<file path="src/rtl/ram_responder.sv">
// ram_responder
// Memory-side responder for the core RAM request bus. Accepts one read or
// write command at a time and serves each 32-bit word as two 16-bit beats on
// an external asynchronous SRAM (low half at {addr,0}, high half at {addr,1}).
//
// Ports:
//   clk, rst            clock (posedge) / synchronous active-high reset
//   ram_read/ram_write  command requests, held by initiator until ram_cack
//   ram_addr, ram_wdata word address and write data, sampled with command
//   ram_data            read data, held until the next read completes
//   ram_busy            command in progress
//   ram_cack            one-cycle pulse: command latched
//   ram_data_ready      one-cycle pulse: read data valid / write finished
//   sram_*              SRAM address, data bus and active-low strobes
//
// Every output is registered. The combinational process computes the next
// value of all state and outputs; the sequential process just loads them.
module ram_responder #(
    parameter int WAIT_CYC = 1          // extra cycles per beat, 1..7
) (
    input  logic        clk,
    input  logic        rst,
    input  logic        ram_read,
    input  logic        ram_write,
    input  logic [15:0] ram_addr,
    input  logic [31:0] ram_wdata,
    output logic [31:0] ram_data,
    output logic        ram_busy,
    output logic        ram_cack,
    output logic        ram_data_ready,
    output logic [16:0] sram_addr,
    output logic [15:0] sram_dq_out,
    input  logic [15:0] sram_dq_in,
    output logic        sram_dq_oe,
    output logic        sram_ce_n,
    output logic        sram_oe_n,
    output logic        sram_we_n
);

    typedef enum logic [1:0] {IDLE, LO, HI} state_t;

    localparam logic [2:0] LAST = 3'(WAIT_CYC);

    state_t      state, state_nx;
    logic [2:0]  cnt, cnt_nx;
    logic        op_wr, op_wr_nx;
    logic [15:0] addr_q, addr_nx;
    logic [15:0] whi_q, whi_nx;
    logic [15:0] dlo_q, dlo_nx;
    logic [31:0] data_nx;
    logic        busy_nx, cack_nx, dr_nx;
    logic [16:0] saddr_nx;
    logic [15:0] dq_out_nx;
    logic        dq_oe_nx, ce_n_nx, oe_n_nx, we_n_nx;
    logic        last;

    assign last = (cnt == LAST);

    always_ff @(posedge clk) begin
        if (rst) begin
            state          <= IDLE;
            cnt            <= 3'd0;
            op_wr          <= 1'b0;
            addr_q         <= 16'h0;
            whi_q          <= 16'h0;
            dlo_q          <= 16'h0;
            ram_data       <= 32'h0;
            ram_busy       <= 1'b0;
            ram_cack       <= 1'b0;
            ram_data_ready <= 1'b0;
            sram_addr      <= 17'h0;
            sram_dq_out    <= 16'h0;
            sram_dq_oe     <= 1'b0;
            sram_ce_n      <= 1'b1;
            sram_oe_n      <= 1'b1;
            sram_we_n      <= 1'b1;
        end else begin
            state          <= state_nx;
            cnt            <= cnt_nx;
            op_wr          <= op_wr_nx;
            addr_q         <= addr_nx;
            whi_q          <= whi_nx;
            dlo_q          <= dlo_nx;
            ram_data       <= data_nx;
            ram_busy       <= busy_nx;
            ram_cack       <= cack_nx;
            ram_data_ready <= dr_nx;
            sram_addr      <= saddr_nx;
            sram_dq_out    <= dq_out_nx;
            sram_dq_oe     <= dq_oe_nx;
            sram_ce_n      <= ce_n_nx;
            sram_oe_n      <= oe_n_nx;
            sram_we_n      <= we_n_nx;
        end
    end

    always_comb begin
        state_nx  = state;
        cnt_nx    = cnt;
        op_wr_nx  = op_wr;
        addr_nx   = addr_q;
        whi_nx    = whi_q;
        dlo_nx    = dlo_q;
        data_nx   = ram_data;
        busy_nx   = ram_busy;
        cack_nx   = 1'b0;
        dr_nx     = 1'b0;
        saddr_nx  = sram_addr;
        dq_out_nx = sram_dq_out;
        dq_oe_nx  = sram_dq_oe;
        ce_n_nx   = sram_ce_n;
        oe_n_nx   = sram_oe_n;
        we_n_nx   = sram_we_n;

        case (state)
            IDLE: begin
                if (ram_read || ram_write) begin
                    // Read has priority; a concurrent write stays unacked and
                    // is picked up once the initiator is re-sampled.
                    op_wr_nx = !ram_read;
                    addr_nx  = ram_addr;
                    whi_nx   = ram_wdata[31:16];
                    cack_nx  = 1'b1;
                    busy_nx  = 1'b1;
                    ce_n_nx  = 1'b0;
                    saddr_nx = {ram_addr, 1'b0};
                    cnt_nx   = 3'd0;
                    oe_n_nx  = !ram_read;
                    dq_oe_nx = !ram_read;
                    we_n_nx  = 1'b1;        // beat cycle 0 is address setup
                    if (!ram_read)
                        dq_out_nx = ram_wdata[15:0];
                    state_nx = LO;
                end
            end
            LO: begin
                if (last) begin
                    if (!op_wr)
                        dlo_nx = sram_dq_in;
                    else
                        dq_out_nx = whi_q;
                    saddr_nx = {addr_q, 1'b1};
                    cnt_nx   = 3'd0;
                    we_n_nx  = 1'b1;
                    state_nx = HI;
                end else begin
                    // Next count is non-zero, so a write strobes from here on.
                    cnt_nx  = cnt + 3'd1;
                    we_n_nx = !op_wr;
                end
            end
            HI: begin
                if (last) begin
                    if (!op_wr)
                        data_nx = {sram_dq_in, dlo_q};
                    dr_nx    = 1'b1;
                    busy_nx  = 1'b0;
                    ce_n_nx  = 1'b1;
                    oe_n_nx  = 1'b1;
                    we_n_nx  = 1'b1;
                    dq_oe_nx = 1'b0;
                    cnt_nx   = 3'd0;
                    state_nx = IDLE;
                end else begin
                    cnt_nx  = cnt + 3'd1;
                    we_n_nx = !op_wr;
                end
            end
            default: state_nx = IDLE;
        endcase
    end

endmodule

</file>
<file path="config.mk">
export PLATFORM = asap7
export DESIGN_NAME = ram_responder
export DESIGN_NICKNAME = d
export VERILOG_FILES = /design/src/rtl/ram_responder.sv
export SDC_FILE = /design/constraint.sdc
export NUM_CORES = 1
export LEC_CHECK = 0
export ABC_AREA = 1
export BUFFER_PORTS_ARGS = -buffer_cell BUFx2_ASAP7_75t_R
export CORE_AREA = 1 1 18 22.4
export CORNER = BC
export DETAILED_ROUTE_END_ITERATION = 6
export DIE_AREA = 0 0 19 23.4
export HOLD_SLACK_MARGIN = 10.0
export PLACE_DENSITY_LB_ADDON = 0.25
export SLEW_MARGIN = 20
export SYNTH_ARGS = -nofsm -noshare
export SYNTH_HDL_FRONTEND = slang
export SYNTH_SLANG_ARGS = --single-unit
</file>
<file path="constraint.sdc">
# times in ps, capacitances in fF
create_clock -name clk -period 300 [get_ports clk]
set_input_delay 15 -clock clk [delete_from_list [all_inputs] [get_ports clk]]
set_output_delay 15 -clock clk [all_outputs]
set_load 1 [all_outputs]
</file>
# Yosys cells after proc, flatten, opt, wreduce, memory -nomap -nowiden
# Index checks and enable logic that the tools add are counted.
# W data, S select, Z words.
dict set report totals {
  latch_bits 0
  ff_bits 126
  mem_count 0
  mem_bits_ro 0
  in_bits 68
  out_inout_bits 72
  ram_bits 0
  wordCells 74
}
dict set report op_classes {
  bitwise_logic 3
  mul 0
  n_addsub 1
  n_eq_ne 8
  div 0
  n_reduce_logical 18
  n_shift 0
  magnitude_cmp 0
  mux 28
}
# op n
set op_table {}
lappend op_table {{$mux W16} 4}
lappend op_table {{$mux W17} 2}
lappend op_table {{$pmux W17 S2} 1}
lappend op_table {{$pmux W16 S2} 1}
lappend op_table {{$reduce_and A3 Y1} 5}
lappend op_table {{$ne A2 B2 Y1 const B} 5}
lappend op_table {{$pmux W1 S2} 5}
lappend op_table {{$mux W1} 8}
lappend op_table {{$mux W2} 3}
lappend op_table {{$mux W3} 2}
lappend op_table {{$pmux W2 S3} 1}
lappend op_table {{$pmux W3 S2} 1}
lappend op_table {{$reduce_bool A2 Y1} 3}
lappend op_table {{$reduce_or A2 Y1} 3}
lappend op_table {{$reduce_and A5 Y1} 1}
lappend op_table {{$reduce_and A2 Y1} 2}
lappend op_table {{$add A3 B1 Y3 const B} 1}
lappend op_table {{$eq A3 B1 Y1 const B} 1}
lappend op_table {{$not A1 Y1} 3}
lappend op_table {{$eq A2 B1 Y1 const B} 1}
lappend op_table {{$eq A2 B2 Y1 const B} 1}
lappend op_table {{$logic_not A1 Y1} 2}
lappend op_table {{$logic_not A2 Y1} 1}
lappend op_table {{$logic_or A1 B1 Y1} 1}

# Depth between registers and ports, before layout
dict set report logic_depth {
  word_depth 4
  mapped_depth 9
  mapped_depth_nobuf 7
}

# Worst setup path before layout
# OpenSTA, ideal clock, no wires.
dict set report synth_timing {
  path_kind {register to register}
  start {register cnt[0]}
  end {register ram_data[26]}
  required_time_ps 284.6
  path_stages_with_launch 9
  path_buffers 2
  setup_ps 15.4
  arrival_time_ps 171.5
  setup_slack_ps 113.1
  synth_period_minus_slack_ps 186.9
  path_cell_list {DFFHQNx1 > INVx1 > NAND3x1 > NOR2x2 > NAND2x1 > BUFx3 > BUFx6f > OAI21x1 > NOR2x1}
}
dict set report synth_via {
  elab_chain_len 2
}
# item line_no
set synth_lines {}
lappend synth_lines {{from (decl)} 45} ;# logic [2:0] cnt, cnt_nx;
lappend synth_lines {{from (signal assigned)} 79} ;# cnt <= cnt_nx;
lappend synth_lines {{$eq A3 B1 Y1} 57} ;# assign last = (cnt == LAST);
lappend synth_lines {{$reduce_and A3 Y1 (no line)} -}
lappend synth_lines {{to (signal assigned)} 84} ;# ram_data <= data_nx;
lappend synth_lines {{to (decl)} 27} ;# output logic [31:0] ram_data,
# No other way between the ends.
# A chain may end at the register's enable or synchronous reset.

# Worst setup path in the final report
dict set report layout_timing {
  start {register state[1]}
  end {register ram_data[18]}
}
dict set report layout_via {
  elab_chain_len 2
}
# item line_no
set layout_lines {}
lappend layout_lines {{from (decl)} 44} ;# state_t state, state_nx;
lappend layout_lines {{from (signal assigned)} 78} ;# state <= state_nx;
lappend layout_lines {{$eq A2 B2 Y1} 115} ;# case (state)
lappend layout_lines {{$reduce_and A3 Y1 (no line)} -}
# No other way between the ends.

==> flow_metrics.env <==
export IMPL_rows=78
export IMPL_seqCellArea_um2=36.7
export IMPL_gr_total_overflow=0
export IMPL_layout_min_cycle_time_ps=248
export IMPL_nFillCells=1740
export IMPL_cts_resized_gates=0
export IMPL_critPathMostFrequentCell="BUFx2"
export IMPL_htreeDepth=4
export IMPL_clk_pin_slew_ps=12
export IMPL_routed_wl_um=2180
export IMPL_setup_violations=0
export IMPL_drc=0
export IMPL_drv_cap=0
export IMPL_avgViaCountPerCell=5.63
export IMPL_die_height_um=23.4
export IMPL_cts_buffer_depth=2
export IMPL_crit_required_ps=355
export IMPL_coreArea_um2=357
export IMPL_hold_class="input pin to flop"
export IMPL_cp_slowest_cell="DFFHQNx1"
export IMPL_end_kind="flop"
export IMPL_crit_family="buffers and inverters"
export IMPL_clock_sinks=126
export IMPL_vias=7025
export IMPL_fin_area_um2=126
export IMPL_ant_nets=0
export IMPL_dr_pass1_iters=4
export IMPL_critPathArrivalTime_ps=302
export IMPL_critPathKind="flop to flop"
export IMPL_io_buffers=139
export IMPL_start_kind="flop"
export IMPL_cts_tree="done"
export IMPL_drtIter0Drc=98
export IMPL_power_w=0.00246
export IMPL_finClkSkew_ps=3.07
export IMPL_ys_ff_latch=126
export IMPL_fp_dieArea_um2=445
export IMPL_grt_first_pass_wirelength_um=3350
export IMPL_post_dp_hpwl_um=1400
export IMPL_cts_setup_buffers=0
export IMPL_grt_usage_pct=5.95
export IMPL_num_io_pins=140
export IMPL_irDropWorstVdd_v=0.00514
export IMPL_grt_pass1_vias=6603
export IMPL_cp_max_fo=48
export IMPL_max_slew_margin_rel_pct=57.3
export IMPL_postLayoutSetupSlackWorst_ps=52.4
export IMPL_place_congestion=0.512
export IMPL_status="completed"
export IMPL_rsz0062_at_grt="no"
export IMPL_timing_final_crit_share_pct=82.5
export IMPL_postCtsHoldBufs=197
export IMPL_dp_slack_ps=74.8
export IMPL_syn_to_final_growth_pct=43.0
export IMPL_synth_area_um2=88.4
export IMPL_finalHoldViolations=0
export IMPL_die_w_um=19
export IMPL_post_synth_num_cell_types=23
export IMPL_drive_gt1_share_pct=50.7
export IMPL_seq_area_frac_synth_pct=41.5
export IMPL_max_freq_mhz=4040
export IMPL_cts_root_buf="BUFx4"
export IMPL_power_density_nw_per_um2=19400
export IMPL_clock_latency_ps=62
export IMPL_numCtsBuffers=17
export IMPL_path_cells="INVx3 -> NAND2x2 -> NOR2x2 -> NAND2x1 -> BUFx6f -> OAI21x1 -> BUFx2 -> NOR2x1 -> BUFx2"
export IMPL_grt_max_degree=58
export IMPL_syn_nets=752
export IMPL_tns_ps=0
export IMPL_multi_input_area_um2=43.2
export IMPL_placed_cell_area_um2=101
export IMPL_yosys_warnings=1
export IMPL_start_util_pct=24.8
export IMPL_diodes=0
export IMPL_tightest_slew_ps=137
export IMPL_synthCells=684
export IMPL_p_leak_nw=75.9
export IMPL_final_nets=1147
export IMPL_cpPeakStageDelay_ps=60
export IMPL_syn_area_per_cell_um2=0.129
export IMPL_maxSlewViolCount=0
export IMPL_wl_per_cell_um=1.74
export IMPL_cp_num_buf_inv=4
-- kinds of logic after synthesis --
| kind of cell | after synthesis | synth area share [%] |
|---|---|---|
| DFF | 126 | 41.5 |
| and+or+nand+nor | 200 | 22.2 |
| buffers and inverters | 148 | 9.66 |
| AOI/OAI and AO/OA | 210 | 26.6 |
-- cell type report --
cell class,count,area share (%)
clock buffers,21,3.60
clock inverters,11,1.21
inverters,98,3.48
multi-input cells,410,34.1
flip-flops and latches,126,29.0
well taps,156,3.60
repair buffers,426,25.0
-- through the flow --
step,utilization [%],hold WS (ps),instances
finish,35.4,11.2,1248
global placement,28.2,32.2,944
detailed placement,28.2,32.2,944
floorplan,-,18.0,684
CTS,33.9,-27.0,1173
global route,35.4,10.3,1248
-- sequential cells by signal (all words and copies together), names as in the netlist, 2 cells and up --
signal,flops
sram_dq_out,16
cnt,3
dlo_q,16
whi_q,16
sram_addr,17
state,2
addr_q,16
ram_data,32
-- synth_stat cells, drive strengths merged --
cell      n  area share (%)
INV      98             5.0
OA21     48             5.5
AOI21    69             9.1
DFFHQN  126              42
AND2     21             2.1
NOR3      3            0.54
OR4      16             1.8
NAND3    17             3.1
OA211    16             2.1
OR3       1           0.099
OAI22     1            0.16
OAI21    67             8.8
NOR2     31             3.3
BUF      50             4.7
AO21      9            0.89
NAND2   111              11
-- worst min-delay path, delay by kind of cell --
family	cells	cell delay, ps
AND/OR/NAND/NOR	1	14
buffers and inverters	4	45
AO/OA/AOI/OAI	1	9
-- layout by cell type (no fill, tap or decap), types with 9 or more instances in the layout --
cell,count
BUFx3,10
BUFx10,16
BUFx2,412
OA21x2,48
AND2x2,21
OR4x1,16
NOR2x1,27
NAND3x1,17
DFFHQNx1,126
INVx1,94
OAI21x1,67
AO21x1,9
OA211x2,16
NAND2x1,108
AOI21x1,69
-- per-layer routing --
| metal | routed length, µm | GRT usage (%) | up-vias |
|---|---|---|---|
| M4 | 137 | 2.21 | 66 |
| M5 | 70 | 1.90 | 0 |
| M6 | 0 | 0 | 0 |
| M7 | 0 | 0 | - |
| M1 | - | - | 2985 |
| M2 | 898 | 12.9 | 3732 |
| M3 | 1070 | 12.0 | 242 |
-- report_power, final --
group          leakage [nW]  switching (W)  internal, W  total, W
Clock                  5.28       0.000314     0.000458  0.000772
Combinational          50.2       0.000475     0.000346  0.000822
Sequential             20.4      0.0000623     0.000801  0.000863
-- path summary, 6_finish.rpt --
check	start	slack, ps	to	cells after the start
worst max register to register	state[1]$_SDFFE_PP0P_	52	ram_data[18]$_SDFFE_PP0P_	9
worst min-delay path	ram_read	11	sram_dq_oe$_SDFFE_PP0P_	6
worst min register to register	ram_busy$_SDFFE_PP0P_	35	ram_busy$_SDFFE_PP0P_	1
worst max-delay path	state[1]$_SDFFE_PP0P_	52	ram_data[18]$_SDFFE_PP0P_	9
No activity file was read; power rests on OpenSTA's default activity.
